[src/rtl/conv_pass_scheduler_if.sv]
// ============================================================================
// Module   : conv_pass_scheduler_if
// Desc     : Host/PE handshake bundle for the convolution pass scheduler.
//            The slave side is the scheduler; the master side is whatever
//            drives job requests and reports buffer/PE status.
// Revision : 1.0 - initial release
// ============================================================================
`default_nettype none

interface conv_pass_scheduler_if #(
    parameter int TILE_W = 8
);
    // host request and control
    logic              start;
    logic              abort;
    logic [1:0]        cfg_ci;
    logic [1:0]        cfg_co;
    logic [TILE_W-1:0] cfg_tiles;

    // buffer and PE status
    logic              ifm_buf_ready;
    logic              wgt_buf_ready;
    logic              pass_done;
    logic              end_conv;

    // scheduler outputs
    logic [1:0]        pe_cfg_ci;
    logic [1:0]        pe_cfg_co;
    logic              start_conv;
    logic              start_again;
    logic              buf_release;
    logic [TILE_W-1:0] tile_idx;
    logic [1:0]        co_idx;
    logic              busy;
    logic              done;
    logic              err;

    modport master (
        output start, abort, cfg_ci, cfg_co, cfg_tiles,
        output ifm_buf_ready, wgt_buf_ready, pass_done, end_conv,
        input  pe_cfg_ci, pe_cfg_co, start_conv, start_again, buf_release,
        input  tile_idx, co_idx, busy, done, err
    );

    modport slave (
        input  start, abort, cfg_ci, cfg_co, cfg_tiles,
        input  ifm_buf_ready, wgt_buf_ready, pass_done, end_conv,
        output pe_cfg_ci, pe_cfg_co, start_conv, start_again, buf_release,
        output tile_idx, co_idx, busy, done, err
    );
endinterface

`default_nettype wire

[src/rtl/conv_pass_scheduler.sv]
// ============================================================================
// Module   : conv_pass_scheduler
// Desc     : Job-level sequencer in front of the PE control FSM. Issues one
//            configuration pulse per job, one launch pulse per output-channel
//            pass (gated on buffer readiness) and a final flush launch, then
//            waits for the PE to finish. Includes a pass/finish watchdog and
//            a synchronous abort.
// Revision : 1.0 - initial release
// ============================================================================
`default_nettype none

module conv_pass_scheduler #(
    parameter int TILE_W      = 8,
    parameter int TIMEOUT_CYC = 4096,
    parameter int WD_W        = 13
) (
    input  wire logic            clk,
    input  wire logic            rst_n,
    conv_pass_scheduler_if.slave sched
);

    // The watchdog trips on the cycle whose increment would reach TIMEOUT_CYC.
    localparam logic [WD_W-1:0] WD_LAST = WD_W'(TIMEOUT_CYC - 1);

    typedef enum logic [3:0] {
        IDLE     = 4'd0,
        CFG      = 4'd1,
        WAIT_BUF = 4'd2,
        ISSUE    = 4'd3,
        RUN      = 4'd4,
        FLUSH    = 4'd5,
        WAIT_END = 4'd6,
        DONE     = 4'd7,
        ERR      = 4'd8
    } state_t;

    state_t            state;
    state_t            state_nxt;

    // job context latched at acceptance
    logic [1:0]        ci_hold;
    logic [1:0]        co_hold;
    logic [TILE_W-1:0] tiles_last;

    // progress and supervision
    logic [TILE_W-1:0] tile_cnt;
    logic [1:0]        co_cnt;
    logic [WD_W-1:0]   wd;
    logic              err_flag;

    // registered pulse/level outputs
    logic              start_conv_q;
    logic              start_again_q;
    logic              buf_release_q;
    logic              busy_q;
    logic              done_q;

    // decoded events
    logic              take_job;
    logic              take_empty;
    logic              pass_ack;
    logic              last_pass;
    logic              wd_expired;

    // Event decode and next-state selection; abort overrides everything.
    always_comb begin
        state_nxt  = state;
        take_job   = 1'b0;
        take_empty = 1'b0;
        pass_ack   = 1'b0;
        // tiles_last is cfg_tiles-1 captured at acceptance, so a full-range
        // tile count never needs a wider compare.
        last_pass  = (tile_cnt == tiles_last) && (co_cnt == co_hold);
        wd_expired = (wd == WD_LAST);

        if (sched.abort) begin
            state_nxt = IDLE;
        end else begin
            case (state)
                IDLE: begin
                    if (sched.start) begin
                        if (sched.cfg_tiles == '0) begin
                            take_empty = 1'b1;
                            state_nxt  = DONE;
                        end else begin
                            take_job  = 1'b1;
                            state_nxt = CFG;
                        end
                    end
                end
                CFG:      state_nxt = WAIT_BUF;
                WAIT_BUF: begin
                    if (sched.ifm_buf_ready && sched.wgt_buf_ready) begin
                        state_nxt = ISSUE;
                    end
                end
                ISSUE:    state_nxt = RUN;
                RUN: begin
                    // pass_done beats a simultaneous watchdog expiry
                    if (sched.pass_done) begin
                        pass_ack  = 1'b1;
                        state_nxt = last_pass ? FLUSH : WAIT_BUF;
                    end else if (wd_expired) begin
                        state_nxt = ERR;
                    end
                end
                FLUSH:    state_nxt = WAIT_END;
                WAIT_END: begin
                    if (sched.end_conv) begin
                        state_nxt = DONE;
                    end else if (wd_expired) begin
                        state_nxt = ERR;
                    end
                end
                DONE:     state_nxt = IDLE;
                ERR:      state_nxt = IDLE;
                default:  state_nxt = IDLE;
            endcase
        end
    end

    // State register.
    always_ff @(posedge clk or negedge rst_n) begin
        if (!rst_n) begin
            state <= IDLE;
        end else begin
            state <= state_nxt;
        end
    end

    // Outputs are registered from the next state so they line up with it.
    always_ff @(posedge clk or negedge rst_n) begin
        if (!rst_n) begin
            start_conv_q  <= 1'b0;
            start_again_q <= 1'b0;
            buf_release_q <= 1'b0;
            busy_q        <= 1'b0;
            done_q        <= 1'b0;
        end else begin
            start_conv_q  <= (state_nxt == CFG);
            start_again_q <= (state_nxt == ISSUE) || (state_nxt == FLUSH);
            buf_release_q <= pass_ack;
            busy_q        <= (state_nxt != IDLE);
            done_q        <= (state_nxt == DONE);
        end
    end

    // Job context capture and tile/pass progress tracking.
    always_ff @(posedge clk or negedge rst_n) begin
        if (!rst_n) begin
            ci_hold    <= 2'd0;
            co_hold    <= 2'd0;
            tiles_last <= '0;
            tile_cnt   <= '0;
            co_cnt     <= 2'd0;
        end else if (take_job) begin
            ci_hold    <= sched.cfg_ci;
            co_hold    <= sched.cfg_co;
            tiles_last <= sched.cfg_tiles - TILE_W'(1);
            tile_cnt   <= '0;
            co_cnt     <= 2'd0;
        end else if (pass_ack && !last_pass) begin
            // the final pass leaves the indices on the last (tile, co) pair
            if (co_cnt == co_hold) begin
                co_cnt   <= 2'd0;
                tile_cnt <= tile_cnt + TILE_W'(1);
            end else begin
                co_cnt   <= co_cnt + 2'd1;
            end
        end
    end

    // Watchdog: cleared on each launch, counts while waiting on the PE.
    always_ff @(posedge clk or negedge rst_n) begin
        if (!rst_n) begin
            wd <= '0;
        end else begin
            case (state)
                ISSUE, FLUSH:  wd <= '0;
                RUN, WAIT_END: wd <= wd + WD_W'(1);
                default:       wd <= wd;
            endcase
        end
    end

    // Sticky error: set on leaving ERR, cleared by the next accepted start.
    always_ff @(posedge clk or negedge rst_n) begin
        if (!rst_n) begin
            err_flag <= 1'b0;
        end else if ((state == ERR) && !sched.abort) begin
            err_flag <= 1'b1;
        end else if (take_job || take_empty) begin
            err_flag <= 1'b0;
        end
    end

    assign sched.pe_cfg_ci   = ci_hold;
    assign sched.pe_cfg_co   = co_hold;
    assign sched.start_conv  = start_conv_q;
    assign sched.start_again = start_again_q;
    assign sched.buf_release = buf_release_q;
    assign sched.tile_idx    = tile_cnt;
    assign sched.co_idx      = co_cnt;
    assign sched.busy        = busy_q;
    assign sched.done        = done_q;
    assign sched.err         = err_flag;

endmodule

`default_nettype wire
[src/flat_wrapper.sv]
// flat-port wrapper written by rule: the top's interface ports become plain ports
module conv_pass_scheduler_flat 
#(
    parameter int TILE_W      = 8,
    parameter int TIMEOUT_CYC = 4096,
    parameter int WD_W        = 13
)
  (clk, rst_n, sched_start, sched_abort, sched_cfg_ci, sched_cfg_co, sched_cfg_tiles, sched_ifm_buf_ready, sched_wgt_buf_ready, sched_pass_done, sched_end_conv, sched_pe_cfg_ci, sched_pe_cfg_co, sched_start_conv, sched_start_again, sched_buf_release, sched_tile_idx, sched_co_idx, sched_busy, sched_done, sched_err);
  conv_pass_scheduler_if #(.TILE_W(TILE_W)) sched_i ();
  input  wire logic clk;
  input  wire logic rst_n;
  input wire logic [$bits(sched_i.start)-1:0] sched_start;
  input wire logic [$bits(sched_i.abort)-1:0] sched_abort;
  input wire logic [$bits(sched_i.cfg_ci)-1:0] sched_cfg_ci;
  input wire logic [$bits(sched_i.cfg_co)-1:0] sched_cfg_co;
  input wire logic [$bits(sched_i.cfg_tiles)-1:0] sched_cfg_tiles;
  input wire logic [$bits(sched_i.ifm_buf_ready)-1:0] sched_ifm_buf_ready;
  input wire logic [$bits(sched_i.wgt_buf_ready)-1:0] sched_wgt_buf_ready;
  input wire logic [$bits(sched_i.pass_done)-1:0] sched_pass_done;
  input wire logic [$bits(sched_i.end_conv)-1:0] sched_end_conv;
  output wire logic [$bits(sched_i.pe_cfg_ci)-1:0] sched_pe_cfg_ci;
  output wire logic [$bits(sched_i.pe_cfg_co)-1:0] sched_pe_cfg_co;
  output wire logic [$bits(sched_i.start_conv)-1:0] sched_start_conv;
  output wire logic [$bits(sched_i.start_again)-1:0] sched_start_again;
  output wire logic [$bits(sched_i.buf_release)-1:0] sched_buf_release;
  output wire logic [$bits(sched_i.tile_idx)-1:0] sched_tile_idx;
  output wire logic [$bits(sched_i.co_idx)-1:0] sched_co_idx;
  output wire logic [$bits(sched_i.busy)-1:0] sched_busy;
  output wire logic [$bits(sched_i.done)-1:0] sched_done;
  output wire logic [$bits(sched_i.err)-1:0] sched_err;
  assign sched_i.start = sched_start;
  assign sched_i.abort = sched_abort;
  assign sched_i.cfg_ci = sched_cfg_ci;
  assign sched_i.cfg_co = sched_cfg_co;
  assign sched_i.cfg_tiles = sched_cfg_tiles;
  assign sched_i.ifm_buf_ready = sched_ifm_buf_ready;
  assign sched_i.wgt_buf_ready = sched_wgt_buf_ready;
  assign sched_i.pass_done = sched_pass_done;
  assign sched_i.end_conv = sched_end_conv;
  assign sched_pe_cfg_ci = sched_i.pe_cfg_ci;
  assign sched_pe_cfg_co = sched_i.pe_cfg_co;
  assign sched_start_conv = sched_i.start_conv;
  assign sched_start_again = sched_i.start_again;
  assign sched_buf_release = sched_i.buf_release;
  assign sched_tile_idx = sched_i.tile_idx;
  assign sched_co_idx = sched_i.co_idx;
  assign sched_busy = sched_i.busy;
  assign sched_done = sched_i.done;
  assign sched_err = sched_i.err;
  conv_pass_scheduler #(.TILE_W(TILE_W), .TIMEOUT_CYC(TIMEOUT_CYC), .WD_W(WD_W)) u_core (.clk(clk), .rst_n(rst_n), .sched(sched_i));
endmodule
[config.mk]
export PLATFORM = ihp-sg13g2
export DESIGN_NAME = conv_pass_scheduler_flat
export DESIGN_NICKNAME = d
export VERILOG_FILES = /design/src/rtl/conv_pass_scheduler_if.sv /design/src/rtl/conv_pass_scheduler.sv /design/src/flat_wrapper.sv
export SDC_FILE = /design/constraint.sdc
export NUM_CORES = 1
export LEC_CHECK = 0
export ABC_AREA = 1
export BUFFER_PORTS_ARGS = -buffer_cell sg13g2_buf_2
export CAP_MARGIN = 20
export CORE_UTILIZATION = 60
export DETAILED_ROUTE_END_ITERATION = 6
export MAX_ROUTING_LAYER = Metal4
export PLACE_DENSITY_LB_ADDON = 0.1
export SLEW_MARGIN = 10
export SYNTH_ARGS = -nofsm -noshare
export SYNTH_HDL_FRONTEND = slang
export SYNTH_SLANG_ARGS = --single-unit
[constraint.sdc]
create_clock -name clk -period 2.7 [get_ports clk]
set_input_delay 0.135 -clock clk [delete_from_list [all_inputs] [get_ports clk]]
set_output_delay 0.135 -clock clk [all_outputs]
set_load 0.03 [all_outputs]
[ihp-sg13g2_excerpts/config.mk]
# From ihp-sg13g2/config.mk (excerpt)
# The design's config.mk overrides what is set with ?=.
export DONT_USE_CELLS += \
sg13g2_lgcp_1 \
sg13g2_sighold \
sg13g2_slgcp_1 \
sg13g2_dfrbp_2
export MIN_ROUTING_LAYER    ?= Metal2
export MAX_ROUTING_LAYER    ?= Metal5
[ihp-sg13g2_excerpts/tech.lef]
# From ihp-sg13g2/lef/sg13g2_tech.lef (excerpt)
LAYER Metal2
  TYPE ROUTING ;
  DIRECTION VERTICAL ;
  PITCH 0.48 ;
  WIDTH 0.20 ;
END Metal2
LAYER Metal3
  TYPE ROUTING ;
  DIRECTION HORIZONTAL ;
  PITCH 0.42 ;
  WIDTH 0.20 ;
END Metal3
LAYER Metal4
  TYPE ROUTING ;
  DIRECTION VERTICAL ;
  PITCH 0.48 ;
  WIDTH 0.20 ;
END Metal4
LAYER Metal5
  TYPE ROUTING ;
  DIRECTION HORIZONTAL ;
  PITCH 0.42 ;
  WIDTH 0.20 ;
END Metal5
# From ihp-sg13g2/lef/sg13g2_stdcell.lef (excerpt)
SITE CoreSite
  CLASS CORE ;
  SIZE 0.48 BY 3.78 ;
END CoreSite
[ihp-sg13g2_excerpts/setRC.tcl]
# From ihp-sg13g2/setRC.tcl (excerpt)
# Resistance in kohm and capacitance in pF, per um of wire. Final timing uses extracted values instead.
set_layer_rc -layer Metal2 -resistance 2.53519E-03 -capacitance 1.69121E-04
set_layer_rc -layer Metal3 -resistance 1.54329E-03 -capacitance 1.82832E-04
set_layer_rc -layer Metal4 -resistance 6.31424E-04 -capacitance 1.66454E-04
set_layer_rc -layer Metal5 -resistance 6.84051E-04 -capacitance 8.57431E-05
set_wire_rc -signal -resistance 2.07259E-03 -capacitance 1.73072E-04
set_wire_rc -clock -resistance 2.48603E-03 -capacitance 1.44812E-04
[ihp-sg13g2_excerpts/cells.lib]
/* Parts of the Liberty data used for synthesis and timing (excerpt, values as in the source). It
   holds, for a selection of cell families, the type with the most total area after synthesis of the
   first run. It also covers part of the worst setup path after layout of the first run. Some of
   that path's arcs have their delay table, with only the index points near the path's slews and
   loads. The other tables are samples, cut to their first index points. Everything else is left
   out. */
/* ihp-sg13g2/lib/sg13g2_stdcell_typ_1p20V_25C.lib */
library (sg13g2_stdcell_typ_1p20V_25C) {
  delay_model : table_lookup;
  capacitive_load_unit (1,pf);
  leakage_power_unit : "1pW";
  time_unit : "1ns";
  voltage_unit : "1V";
  input_threshold_pct_fall : 50;
  input_threshold_pct_rise : 50;
  nom_temperature : 25;
  nom_voltage : 1.2;
  output_threshold_pct_fall : 50;
  output_threshold_pct_rise : 50;
  slew_lower_threshold_pct_fall : 20;
  slew_lower_threshold_pct_rise : 20;
  slew_upper_threshold_pct_fall : 80;
  slew_upper_threshold_pct_rise : 80;
  operating_conditions (sg13g2_stdcell_typ_1p20V_25C) {
    process : 1;
    temperature : 25;
    voltage : 1.2;
  }
  power_lut_template (POWER_7x7ds1) {
    variable_1 : input_transition_time;
    variable_2 : total_output_net_capacitance;
  }
  lu_table_template (TIMING_DELAY_7x7ds1) {
    variable_1 : input_net_transition;
    variable_2 : total_output_net_capacitance;
  }
  power_lut_template (passive_POWER_7x1ds1) {
    variable_1 : input_transition_time;
  }
  cell (sg13g2_buf_1) {
    area : 7.2576;
    pin (X) {
      direction : "output";
      function : "A";
      max_capacitance : 0.3;
      timing () {
        related_pin : "A";
        timing_sense : positive_unate;
        timing_type : combinational;
        cell_rise (TIMING_DELAY_7x7ds1) {
          index_1 ("0.0186, 0.0966, 0.174");
          index_2 ("0.0234, 0.039");
          values ( \
            "0.115315, 0.158891", \
            "0.149228, 0.192875", \
            "0.170779, 0.214343" \
          );
        }
      }
    }
    pin (A) {
      direction : "input";
      capacitance : 0.00226339;
    }
  }
  cell (sg13g2_dfrbpq_1) {
    area : 48.9888;
    cell_leakage_power : 510.516;
    pin (Q) {
      direction : "output";
      function : "IQ";
      max_capacitance : 0.3;
    }
    pin (CLK) {
      direction : "input";
      capacitance : 0.00276968;
      internal_power () {
        rise_power (passive_POWER_7x1ds1) {
          index_1 ("0.0186, 0.0966");
          values ( \
            "0.0110468, 0.0106605" \
          );
        }
      }
    }
    pin (D) {
      direction : "input";
      capacitance : 0.00141962;
    }
    pin (RESET_B) {
      direction : "input";
      capacitance : 0.00508666;
    }
    ff (IQ,IQN) {
      clear : "RESET_B'";
      clocked_on : "CLK";
      next_state : "D";
    }
  }
  cell (sg13g2_nand2_1) {
    area : 7.2576;
    cell_leakage_power : 81.2456;
    pin (Y) {
      direction : "output";
      function : "!(A*B)";
      max_capacitance : 0.3;
    }
    pin (A) {
      direction : "input";
      capacitance : 0.00288593;
    }
    pin (B) {
      direction : "input";
      capacitance : 0.00297812;
    }
  }
  cell (sg13g2_nand3_1) {
    area : 9.072;
    pin (Y) {
      direction : "output";
      function : "!(A*B*C)";
      max_capacitance : 0.3;
      timing () {
        related_pin : "A";
        timing_sense : negative_unate;
        timing_type : combinational;
        cell_fall (TIMING_DELAY_7x7ds1) {
          index_1 ("0.0966, 0.174");
          index_2 ("0.001, 0.0234, 0.039");
          values ( \
            "0.0694206, 0.217081, 0.310674", \
            "0.0856332, 0.252329, 0.347774" \
          );
        }
      }
    }
    pin (A) {
      direction : "input";
      capacitance : 0.00287977;
    }
    pin (B) {
      direction : "input";
      capacitance : 0.00300949;
    }
    pin (C) {
      direction : "input";
      capacitance : 0.00297917;
    }
  }
  cell (sg13g2_nor2_1) {
    area : 7.2576;
    cell_leakage_power : 82.9235;
    pin (Y) {
      direction : "output";
      function : "!(A+B)";
      max_capacitance : 0.3;
      timing () {
        related_pin : "B";
        timing_sense : negative_unate;
        timing_type : combinational;
        cell_fall (TIMING_DELAY_7x7ds1) {
          index_1 ("0.0186, 0.0966");
          index_2 ("0.001, 0.0234, 0.039");
          values ( \
            "0.0219387, 0.0737406, 0.108211", \
            "0.0431965, 0.119781, 0.157191" \
          );
        }
      }
      internal_power () {
        related_pin : "B";
        rise_power (POWER_7x7ds1) {
          index_1 ("0.0186, 0.0966, 0.174");
          index_2 ("0.001, 0.0234, 0.039");
          values ( \
            "0.00214703, 0.00254861, 0.00255102", \
            "0.00206685, 0.00230515, 0.00233929", \
            "0.00221496, 0.00228389, 0.00230219" \
          );
        }
      }
    }
    pin (A) {
      direction : "input";
      capacitance : 0.00304068;
    }
    pin (B) {
      direction : "input";
      capacitance : 0.00291906;
    }
  }
  cell (sg13g2_o21ai_1) {
    area : 9.072;
    pin (Y) {
      direction : "output";
      function : "!((A1+A2)*B1)";
      max_capacitance : 0.3;
      timing () {
        related_pin : "A2";
        timing_sense : negative_unate;
        timing_type : combinational;
        cell_rise (TIMING_DELAY_7x7ds1) {
          index_1 ("0.0186, 0.0966");
          index_2 ("0.001, 0.0234");
          values ( \
            "0.0584838, 0.216364", \
            "0.0878974, 0.251992" \
          );
        }
      }
    }
    pin (A1) {
      direction : "input";
      capacitance : 0.00337155;
    }
    pin (A2) {
      direction : "input";
      capacitance : 0.0033406;
    }
    pin (B1) {
      direction : "input";
      capacitance : 0.00320963;
    }
  }
}
-- Word level (Yosys, flattened, before mapping)
Cells that the tools add are included.
- multiply operators: 0
- multiplexer cells: 29
- divide/modulo/power cells: 0
- eq/ne operators: 14
- shift-type cells: 0
- $lt $le $gt $ge: 0
- reduce and logical (&&, ||, !) cells: 18
- bitwise gates (word level): 0
- $add $sub $neg: 4
- operators by type and width (operator ; count):
    $pmux 4 s7 ; 1
    $pmux 13 s2 ; 1
    $mux 4 ; 6
    $mux 8 ; 3
    $eq 4x3->1 const B ; 5
    $add 13x1->13 const B ; 1
    $eq 13x12->1 const B ; 1
    $mux 1 ; 13
    $eq 4x2->1 const B ; 3
    $add 8x1->8 const B ; 1
    $eq 4x1->1 const B ; 2
    $eq 8x8->1 ; 1
    $logic_not 8->1 ; 1
    $reduce_bool 2->1 ; 4
    $sub 8x1->8 const B ; 1
    $mux 2 ; 3
    $mux 3 ; 2
    $eq 4x4->1 const B ; 1
    $logic_and 1x1->1 ; 4
    $logic_not 4->1 ; 1
    $reduce_bool 4->1 ; 1
    $reduce_or 2->1 ; 2
    $add 2x1->2 const B ; 1
    $eq 2x2->1 ; 1
    other kinds (3) ; 5
- input port bits: 20
- bits in read-only memories: 0
- register bits: 45
- bits in latches: 0
- memories: 0
- output and inout port bits: 20
- bits in writable memories: 0
- word-level logic and storage cells: 78

-- Depth between registers and ports, before layout
Gate-level depths: netlist of the first run.
- depth in word-level cells: 8
- gate-level depth with buffers: 14
- gate-level depth less buffers: 13

-- Worst setup path after synthesis of the first run
Ideal clock, no wire load.
- path type: input to register
- start point: in sched_cfg_tiles[0]
- end point: reg u_core.tile_cnt[1] (netlist: u_core.sched.tile_idx[1])
- setup slack: 1465 ps
- library setup time: 122 ps
- stages on the path: 14
- required time: 2578 ps
- buffers on the path: 2
- data arrival time: 1113 ps
- cell sequence: nor3_2 -> nand2_2 -> nor2_2 -> nand3_1 -> inv_2 -> nand2b_2 -> nand2_2 -> buf_8 -> inv_8 -> nor2_2 -> nor2_2 -> buf_8 -> nor2_1 -> a21oi_1
- word-level cells in the longest chain between the ends: 7
- ends and longest elaborated chain (item ; RTL line ; text):
    start, declared ; flat_wrapper.sv:16 ; input wire logic [$bits(sched_i.cfg_tiles)-1:0] sched_cfg_tiles;
    $logic_not 8->1 * ; conv_pass_scheduler.sv:82 ; if (sched.cfg_tiles == '0) begin
    $mux 1 * ; conv_pass_scheduler.sv:82 ;
    $mux 1 * ; conv_pass_scheduler.sv:81 ; if (sched.start) begin
    $mux 1 * ; conv_pass_scheduler.sv:79 ; case (state)
    $mux 1 * ; conv_pass_scheduler.sv:76 ; if (sched.abort) begin
    net u_core.take_job ; conv_pass_scheduler.sv:59 ; logic take_job;
    $reduce_bool 2->1 (no source line) ; n/a ;
    $reduce_and 2->1 (no source line) ; n/a ;
    end signal, assigned ; conv_pass_scheduler.sv:166 ; tile_cnt <= tile_cnt + TILE_W'(1);
    end, declared ; conv_pass_scheduler.sv:46 ; logic [TILE_W-1:0] tile_cnt;
Mark *: on every way through the listed nets, which the timed path passes. The rest lies on a longest branch.
A chain may end at the register's enable or synchronous reset.

-- Final worst setup path of the first run
- start point: reg u_core.state[0]
- end point: reg u_core.tile_cnt[4] (netlist: u_core.sched.tile_idx[4])
- RTL lines (item ; RTL line ; text):
    start, declared ; conv_pass_scheduler.sv:37 ; state_t state;
    start signal, assigned ; conv_pass_scheduler.sv:127 ; state <= state_nxt;
    $logic_not 4->1 * ; conv_pass_scheduler.sv:79 ;
    $mux 1 * ; conv_pass_scheduler.sv:79 ;
    $mux 1 * ; conv_pass_scheduler.sv:76 ;
    net u_core.take_job ; conv_pass_scheduler.sv:59 ;
    $reduce_bool 2->1 (no source line) ; n/a ;
    $reduce_and 2->1 (no source line) ; n/a ;
Marks and branches as above.

-- The excerpt's cells in the synthesized netlist of the first run
- cells by type (cell ; count ; total area (µm²)):
    dfrbpq_1 ; 45 ; 2204.5
    nor2_1 ; 36 ; 261.3
    nand2_1 ; 33 ; 239.5
    o21ai_1 ; 20 ; 181.4
    nand3_1 ; 16 ; 145.2
    buf_1 ; 2 ; 14.5
    other types (20) ; 117 ; 1179.4
    all cells ; 269 ; 4225.7

-- Worst setup path after layout of the first run, arc by arc
Extracted parasitics: loads include the wires, and delays are computed at the effective capacitance, not at the whole load.
- path type: register to register
- launch clock arrival: 0.2216 ns
- arcs (cell ; arc ; transitions ; input wire delay (ns) ; input transition (ns) ; fanout ; load (pF) ; cell delay (ns) ; arrival at the output (ns)):
    dfrbpq_1 ; CLK -> Q ; rise -> fall ; 0.0000 ; 0.0425 ; 5 ; 0.0215 ; 0.2158 ; 0.4373
    nor2_2 ; A -> Y ; fall -> rise ; 0.0003 ; 0.0735 ; 5 ; 0.0216 ; 0.1220 ; 0.5596
    nand3_1 ; A -> Y ; rise -> fall ; 0.0003 ; 0.1098 ; 4 ; 0.0209 ; 0.2061 ; 0.7660
    nor2_1 ; B -> Y ; fall -> rise ; 0.0001 ; 0.1976 ; 2 ; 0.0140 ; 0.1726 ; 0.9388
    nand2_2 ; B -> Y ; rise -> fall ; 0.0002 ; 0.1549 ; 8 ; 0.0614 ; 0.2260 ; 1.1650
    inv_8 ; A -> Y ; fall -> rise ; 0.0005 ; 0.1957 ; 3 ; 0.0167 ; 0.0486 ; 1.2141
    nor2_2 ; B -> Y ; rise -> fall ; 0.0001 ; 0.0422 ; 4 ; 0.0189 ; 0.0526 ; 1.2668
    nor2_2 ; B -> Y ; fall -> rise ; 0.0001 ; 0.0582 ; 3 ; 0.0157 ; 0.0906 ; 1.3575
    buf_1 ; A -> X ; rise -> rise ; 0.0002 ; 0.0848 ; 8 ; 0.0319 ; 0.1677 ; 1.5254
    buf_1 ; A -> X ; rise -> rise ; 0.0005 ; 0.1359 ; 7 ; 0.0324 ; 0.1851 ; 1.7110
    inv_1 ; A -> Y ; rise -> fall ; 0.0004 ; 0.1380 ; 1 ; 0.0069 ; 0.0692 ; 1.7806
    o21ai_1 ; A2 -> Y ; fall -> rise ; 0.0001 ; 0.0474 ; 1 ; 0.0036 ; 0.0877 ; 1.8684
    nor2_1 ; B -> Y ; rise -> fall ; 0.0000 ; 0.0767 ; 1 ; 0.0020 ; 0.0410 ; 1.9094
- data arrival time: 1.9095 ns
- required time: 2.8145 ns
- setup slack: 0.9050 ns

==> results of run 1 <==
## where the power goes
part,switching [uW],total [uW],internal (uW)
clock network,141,267,126
logic,210,365,156
registers,72.5,1130,1060
total,423,1770,1340
## sequential cells by signal (all words and copies together), names as in the netlist
register / count
u_core.sched.buf_release: 1
u_core.sched.busy: 1
u_core.sched.co_idx: 2
u_core.sched.done: 1
u_core.sched.err: 1
u_core.sched.pe_cfg_ci: 2
u_core.sched.pe_cfg_co: 2
u_core.sched.start_again: 1
u_core.sched.start_conv: 1
u_core.sched.tile_idx: 8
u_core.state: 4
u_core.tiles_last: 8
u_core.wd: 13
## critical path: stages, from the launching register on
cell      delay [ns]
dfrbpq_1        0.22
nor2_2          0.12
nand3_1         0.21
nor2_1          0.17
nand2_2         0.23
inv_8           0.05
nor2_2          0.05
nor2_2          0.09
buf_1           0.17
buf_1           0.19
inv_1           0.07
o21ai_1         0.09
nor2_1          0.04
## area by class of cell
cell class / instances / area share (%)
sequential: 45 / 46.5
multi-input combinational: 190 / 37.6
timing repair buffer: 50 / 9.14
inverter: 30 / 3.75
clock buffer: 9 / 2.75
clock inverter: 3 / 0.344
## cell families after synthesis
group | count (synthesis)
xor+xnor | 18
compound gates | 41
buf+inv | 34
simple gates | 127
flops | 45
mux | 4
## cell usage in the layout (no fill, tap or decap), drive strengths merged, types with 4 or more instances in the layout
master | netlist | final
mux2 | 4 | 4
nand2b | 6 | 6
nor2 | 41 | 41
a21oi | 19 | 19
nor2b | 4 | 4
xor2 | 9 | 9
nand3 | 16 | 16
xnor2 | 9 | 9
buf | 4 | 59
o21ai | 20 | 20
nand2 | 35 | 35
dfrbpq | 45 | 45
nor3 | 16 | 16
inv | 30 | 33
## metal layers
layer   up-vias  GRT usage [%]
Metal2      794           17.6
Metal3       18           10.9
Metal5        -              -
Metal4        0              0
Metal1     1020              -
## metrics by stage
| stage | utilization (%) | instance area [um2] | std cells | power (uW) | hold WS [ns] |
|---|---|---|---|---|---|
| 6_report | 71.6 | 4740 | 327 | 1770 | 0.0830 |
| 5_1_grt | 71.6 | 4740 | 327 | 1850 | 0.0793 |
| 4_1_cts | 71.6 | 4740 | 327 | 1780 | 0.0779 |
| 3_5_place_dp | 69.3 | 4600 | 315 | 1510 | 0.282 |
| 3_3_place_gp | 69.3 | 4600 | 315 | 1510 | 0.275 |
| 2_1_floorplan | - | 4230 | 269 | 1390 | 0.198 |
## synth_stat cells
library cell / instances
inv_8: 1
buf_1: 2
nor2_1: 36
xor2_1: 9
inv_1: 28
xnor2_1: 9
and2_1: 3
nor2_2: 5
a21o_1: 2
inv_2: 1
nand3_1: 16
nor3_2: 2
mux2_1: 4
buf_8: 2
nand4_1: 3
dfrbpq_1: 45
o21ai_1: 20
nand2_1: 33
a21oi_1: 19
nand2_2: 2
nor2b_1: 4
nand2b_2: 1
nor3_1: 14
and3_1: 1
or2_1: 2
nand2b_1: 5
## path summary, 6_finish.rpt
check	depth (start not counted)	slack [ns]	endpoint	startpoint
max in group asynchronous	4	1.85	u_core.wd[4]	rst_n
min	2	0.08	u_core.tiles_last[0]	sched_cfg_tiles[0]
max reg2reg	12	0.91	u_core.sched.tile_idx[4]	u_core.state[0]
max	12	0.91	u_core.sched.tile_idx[4]	u_core.state[0]
min in group asynchronous	1	0.14	u_core.sched.pe_cfg_ci[1]	rst_n
min reg2reg	2	0.29	u_core.wd[1]	u_core.wd[1]
==> reports/results.ini, run 1 <==
[status]
status=complete, no violations

[setup_path]
critPathArrivalTime_ns=1.91
worstSetupPathType=flip-flop to flip-flop
crit_fanout=8
worstPathRequired_ns=2.81
crit_path_start_kind=flip-flop
endpoint_kind=flip-flop

[global_routing]
grt_overflow_total=0
grt_usage_pct=9.65
grt_pass1_vias=1978
grt_pass1_wl_mm=11.1
grt_max_degree=9
antenna_found_initial=0

[sta]
period_share_pct=66.5
rsz0062_at_grt=no
worst_slack_ns=0.905
setup_violations=0
fmax_mhz=557
maxSlewViolCount=0
tightest_slew_ns=0.300
drv_fanout=0
finClkSkew_ns=0.00438
hold_viol=0
finalCriticalPeriod_ns=1.79
maxSlewHeadroom_pct=88.0
setup_tns_ns=0

[layout]
drive_above_1_share_pct=18.3
num-fill-cells=318
multiInputGateArea_um2=1780
n_antenna_cell=0
seq_area_um2=2200
nets=346
area_growth_pct=12.3

[floorplan]
die_w_um=119
core_area_um2=6630
n_tap_cell=0
fp.dieH_um=119
dieArea_um2=14100
placementRows=21
start_util_pct=63.7
design.portCount=40

[synth]
synth_area_leaders=dfrbpq_1 52%, nor2_1 6.2%, nand2_1 5.7%
synthCells=269
yosysTopAreaCell=dfrbpq_1
synth_top_cell_area_share_pct=52.2
syn_avg_cell_area_um2=15.7
synth-simple-area-share_pct=25.3
yosysUniqueCellTypes=26
synth_nets=289
synth_xor_area_share_pct=6.18
ys_seq_area_share_pct=52.2
synth_compound_gate_area_share_pct=8.97
synth_seq_cells=45
ys_warn_count=1
netlist_area_um2=4230
synth_comb_area_leader=simple AND/OR/NAND/NOR gates
yosys-mux-area-fraction_pct=1.72

[hold_path]
hold_path_class=input port to flip-flop

[clocking]
cts_tree=done
clock_latency_ns=0.22
postCtsHoldBufs=0
root_buffer=buf_4
cts.clk_slew.worst_paths_ns=0.04
cts.sinks=45
clockBufferDepth=2
htree_levels=3
ctsResizeCount=0
post_cts.repair.setup_buffers=0
cts_buffers=9

[detailed_routing]
drt_iter0_drc=134
wl_metal2_mm=3.60
wl_per_cell_um=20.1
drt.antenna.violating_nets=0
wl_metal3_mm=2.90
drc=0
vias=1832
maxUsedRoutingLayer=Metal4
drt-total-wl_mm=6.56
vias_per_cell=5.60
drtPass1Iterations=4
route.metal4.wl_um=62

[flow_run]
cap_violations=0

[power]
p_leak_uw=0.141
ir_drop_mv=6.62
power.density_nw_per_um2=372

[placed_design]
dpl_worst_slack_ns=0.922
dpl.hpwl_mm=5.24
port_buffers=39
finalWeightedCongestion=0.618

(Power assumes the default switching activity.)
==> run 2: changes to the inputs <==
--- a/config.mk
+++ b/config.mk
@@ -5,10 +5,10 @@
 export SDC_FILE = /design/constraint.sdc
 export NUM_CORES = 1
 export LEC_CHECK = 0
-export ABC_AREA = 1
+export ABC_AREA = 0
 export BUFFER_PORTS_ARGS = -buffer_cell sg13g2_buf_2
 export CAP_MARGIN = 20
-export CORE_UTILIZATION = 60
+export CORE_UTILIZATION = 51
 export DETAILED_ROUTE_END_ITERATION = 6
 export MAX_ROUTING_LAYER = Metal4
 export PLACE_DENSITY_LB_ADDON = 0.1
==> constraint.sdc (replaced) <==
create_clock -name clk -period 1.5 [get_ports clk]
set_input_delay 0.075 -clock clk [delete_from_list [all_inputs] [get_ports clk]]
set_output_delay 0.075 -clock clk [all_outputs]
set_load 0.03 [all_outputs]
==> reports/results.ini, run 2 <==
[clocking]
cts_tree=done
cts.clk_slew.worst_paths_ns=0.04
ctsResizeCount=0
root_buffer=buf_4
cts.sinks=45
clock_latency_ns=0.22
postCtsHoldBufs=0
htree_levels=3
clockBufferDepth=2
post_cts.repair.setup_buffers=0
cts_buffers=9

[synth]
ys_warn_count=1
synth_nets=273
synth_top_cell_area_share_pct=51.2
netlist_area_um2=4310
ys_seq_area_share_pct=51.2
synth_ff_type=dfrbpq_1
yosysTopAreaCell=dfrbpq_1
synth_seq_cells=45
yosysUniqueCellTypes=32
syn_avg_cell_area_um2=17.0
ys_top_cells_by_count=45 x dfrbpq_1, 29 x nor2_1, 20 x o21ai_1, 20 x xor2_1, 19 x a21oi_1
synth.most_common_cell=dfrbpq_1
synth_area_leaders=dfrbpq_1 51%, xor2_1 6.7%, nor2_1 4.9%
synthCells=253

[setup_path]
startpoint=u_core.sched.tile_idx[2]
reg2reg_from=u_core.sched.tile_idx[2]
crit_fanout=6
cpPeakStageDelay_ns=0.27
worstPathCellList=xor2_1 -> nor4_1 -> nand4_1 -> a21o_1 -> inv_1 -> nand2_1 -> a21oi_1
critical_path_cell_count=7
path_buf_inv=1
worstPathRequired_ns=1.59
cp_top_family=simple AND/OR/NAND/NOR gates
crit_path_top_delay_cell=nor4_1
r2r_cells=7
endpoint_kind=flip-flop
critPathArrivalTime_ns=1.45
worstSetupPathType=flip-flop to flip-flop
crit_path_start_kind=flip-flop

[global_routing]
antenna_found_initial=0
grt_pass1_vias=2064
grt_usage_pct=9.33
grt_max_degree=9
grt_overflow_total=0
grt_pass1_wl_mm=12.2

[power]
power.density_nw_per_um2=560
ir_drop_mv=5.16
p_leak_uw=0.211

[layout]
fin_util_pct=61.9
final_cell_mix=45 x dfrbpq_1, 41 x buf_2, 29 x nor2_1
area_growth_pct=13.9
n_antenna_cell=0
layout_commonest_cell=dfrbpq_1
nets=340
largest_reg_flops=13
drive_above_1_share_pct=16.5
regMostFlops=u_core.wd

[hold_path]
hold_depth=2
hold_path_class=input port to flip-flop
holdCritStartpoint=sched_cfg_tiles[0]

[detailed_routing]
drtPass1Iterations=4
drt-total-wl_mm=7.49
drc=0
wl_per_cell_um=23.3
vias=1912
vias_per_cell=5.96
drt_iter0_drc=95
drt.antenna.violating_nets=0

[floorplan]
fp.dieH_um=127
start_util_pct=54.3
design.portCount=40
dieArea_um2=16100
die_w_um=127
placementRows=23
core_area_um2=7930
n_tap_cell=0

[sta]
drv_fanout=0
setup_tns_ns=0
finalCriticalPeriod_ns=1.35
tightest_slew_ns=0.356
maxSlewHeadroom_pct=85.8
worst_slack_ns=0.147
finClkSkew_ns=0.00377
maxSlewViolCount=0
period_share_pct=90.2
hold_viol=0
rsz0062_at_grt=no
fmax_mhz=739
setup_violations=0

[placed_design]
dpl_worst_slack_ns=0.153
port_buffers=39
dpl.hpwl_mm=5.87
finalWeightedCongestion=0.617

[flow_run]
cap_violations=0

[status]
status=complete, no violations

-- run 2: worst reg2reg max path: stages, from the launching register on --
cell and delay, ns:
dfrbpq_1 0.25, xor2_1 0.13, nor4_1 0.27, nand4_1 0.23, a21o_1 0.17, inv_1 0.05, nand2_1 0.05, a21oi_1 0.08
-- run 2: worst paths after layout --
path	end	slack, ns
min in group asynchronous	u_core.sched.start_conv	0.26
min	u_core.tiles_last[0]	0.03
max reg2reg	u_core.sched.start_again	0.15
max	u_core.sched.start_again	0.15
min reg2reg	u_core.wd[9]	0.30
max in group asynchronous	u_core.wd[7]	0.96
-- run 2: layout make-up --
cell class | instances | area, um2
fillers | 420 | 3020
flip-flops and latches | 45 | 2200
multi-input cells | 189 | 1960
repair buffers | 64 | 539
clock buffers | 9 | 131
inverters | 11 | 59.9
clock inverters | 3 | 16.3
-- run 2: report_power, final --
group          internal, uW  switching [uW]
logic                   176             228
registers              1800            64.9
clock network           226             256
total                  2200             549
-- run 2: logic make-up after synthesis --
family / after synthesis / share of synthesized area [%]
AND/OR/NAND/NOR: 108 / 22.9
AO/OA/AOI/OAI: 47 / 10.6
flip-flops: 45 / 51.2
XOR/XNOR: 28 / 9.43
buffers and inverters: 19 / 3.37
multiplexers: 6 / 2.53
-- run 2: layer usage --
metal / global-route usage [%] / routed length (um) / up-vias
Metal1: - / - / 1051
Metal2: 15.6 / 3790 / 843
Metal3: 11.7 / 3620 / 18
Metal4: 0 / 78 / 0
Metal5: - / 0 / -
-- run 2: per-stage QoR --
| step | total power (uW) | cell area, um2 | cells | hold slack [ns] |
|---|---|---|---|---|
| final | 2750 | 4910 | 321 | 0.0298 |
| after global routing | 2870 | 4910 | 321 | 0.00869 |
| after CTS | 2770 | 4910 | 321 | 0.0187 |
| after detailed placement | 2290 | 4760 | 309 | 0.259 |
| after global placement | 2280 | 4760 | 309 | 0.253 |
| after floorplan | 2140 | 4310 | 253 | 0.128 |
==> run 3: changes to the inputs <==
--- a/config.mk
+++ b/config.mk
@@ -8,7 +8,7 @@
 export ABC_AREA = 0
 export BUFFER_PORTS_ARGS = -buffer_cell sg13g2_buf_2
 export CAP_MARGIN = 20
-export CORE_UTILIZATION = 51
+export CORE_UTILIZATION = 57
 export DETAILED_ROUTE_END_ITERATION = 6
 export MAX_ROUTING_LAYER = Metal4
 export PLACE_DENSITY_LB_ADDON = 0.1
==> constraint.sdc (replaced) <==
create_clock -name clk -period 1.4 [get_ports clk]
set_input_delay 0.07 -clock clk [delete_from_list [all_inputs] [get_ports clk]]
set_output_delay 0.07 -clock clk [all_outputs]
set_load 0.03 [all_outputs]
==> reports/results.ini, run 3 (synthesized netlist as in run 2, its figures left out) <==
[status]
status=complete, no violations

[clocking]
htree_levels=3
cts.clk_slew.worst_paths_ns=0.05
cts.sinks=45
root_buffer=buf_4
clockBufferDepth=2
cts_buffers=9
clock_latency_ns=0.23
cts_tree=done

[setup_path]
worstPathCellList=nand3b_1 -> nor3_2 -> and4_2 -> nand4_1 -> buf_2 -> or3_1 -> a21oi_1
cpPeakStageDelay_ns=0.25
cp_top_family=simple AND/OR/NAND/NOR gates
crit_path_start_kind=flip-flop
worstPathRequired_ns=1.51
r2r_cells=7
endpoint_kind=flip-flop
critical_path_cell_count=7
path_buf_inv=1
crit_fanout=8
crit_path_top_delay_cell=dfrbpq_1
worstSetupPathType=flip-flop to flip-flop
reg2reg_slack_ns=0.1
critPathArrivalTime_ns=1.41

[global_routing]
grt_overflow_total=0
grt_usage_pct=10.1
antenna_found_initial=0
grt_max_degree=9
grt_pass1_wl_mm=12.0
grt_pass1_vias=2024

[power]
p_leak_uw=0.164
ir_drop_mv=6.03
power.density_nw_per_um2=593

[placed_design]
dpl_cell_area_um2=4780
dpl_worst_slack_ns=0.0757
place_inst=311
finalWeightedCongestion=0.623
port_buffers=39
dpl.hpwl_mm=5.90

[detailed_routing]
drt.antenna.violating_nets=0
wl_metal2_mm=3.95
vias_per_cell=5.97
drt_iter0_drc=57
drtPass1Iterations=4
wl_metal3_mm=3.62
wl_per_cell_um=23.5
vias=1953
drc=0
drt-total-wl_mm=7.67
route.metal4.wl_um=95

[floorplan]
design.portCount=40
start_util_pct=60.0
n_tap_cell=0
dieArea_um2=14900
placementRows=22
fp.dieH_um=122
die_w_um=122
core_area_um2=7190

[flow_run]
cap_violations=0

[sta]
maxSlewViolCount=0
rsz0062_at_grt=no
period_share_pct=92.9
drv_fanout=0
setup_violations=0
finClkSkew_ns=0.00458
fmax_mhz=769
tightest_slew_ns=0.362
hold_viol=0
setup_tns_ns=0
finalCriticalPeriod_ns=1.30
maxSlewHeadroom_pct=85.6
worst_slack_ns=0.0989

[layout]
fin_area_um2=5000
layout_commonest_cell=dfrbpq_1
nets=346
drive_above_1_share_pct=17.7
regMostFlops=u_core.wd
multiInputGateArea_um2=1990
num-fill-cells=348
instances_no_fill=327
seq_area_um2=2200
fin_util_pct=69.5
final_cell_mix=45 x dfrbpq_1, 43 x buf_2, 29 x nor2_1
area_growth_pct=15.9
n_antenna_cell=0
largest_reg_flops=13

[hold_path]
hold_depth=3
hold_path_class=input port to flip-flop

## run 3: changes by cell type in the layout (fill, tap and decap cells not counted)
| cell | change |
|---|---|
| nor4_2 | +2 |
| dlygate4sd3_1 | +1 |
| nor3_1 | -1 |
| nor4_1 | -2 |
| buf_1 | +3 |
| nor3_2 | +1 |
| buf_2 | +2 |
## run 3: path summary, 6_finish.rpt
check	start	endpoint
hold reg to reg	u_core.wd[12]	u_core.wd[12]
setup / recovery	u_core.state[2]	u_core.sched.tile_idx[7]
max in group asynchronous	rst_n	u_core.tiles_last[0]
min in group asynchronous	rst_n	u_core.sched.buf_release
setup reg to reg	u_core.state[2]	u_core.sched.tile_idx[7]
hold / removal	sched_cfg_tiles[7]	u_core.tiles_last[7]
## run 3: worst min-delay path: cells and delay by family
kind | cells | cell delay [ns]
AND/OR/NAND/NOR | 1 | 0.04
AO/OA/AOI/OAI | 1 | 0.05
buffers and inverters | 1 | 0.07
## run 3: metrics by stage
step	hold WS, ns	total power, uW
global route	0.0113	3070
detailed placement	0.250	2460
CTS	0.00871	2970
global placement	0.247	2450
floorplan	0.123	2290
finish	0.0269	2960
## run 3: where the power goes
group / switching [uW] / internal [uW]
logic: 250 / 194
registers: 71.3 / 1920
clock network: 279 / 243
total: 601 / 2360
## run 3: routing by layer
metal   part of all wire, %  GRT usage, %  vias to the layer above
Metal1                    -             -                     1062
Metal2                   52          17.7                      871
Metal3                   47          12.0                       20
Metal4                  1.2             0                        0
Metal5                    0             -                        -
## run 3: final cells by class
cell class                 instances  area share, %
clock inverter                     3          0.327
sequential                        45           44.1
multi-input combinational        189           39.8
inverter                          11           1.20
clock buffer                       9           2.62
timing repair buffer              70           11.9
## run 3: what timing repair did
action	4_1_cts	5_1_grt
setup endpoints to repair	0	8
hold endpoints to repair	0	1
resized for setup	0	3
hold buffers	0	1
setup buffers	0	3
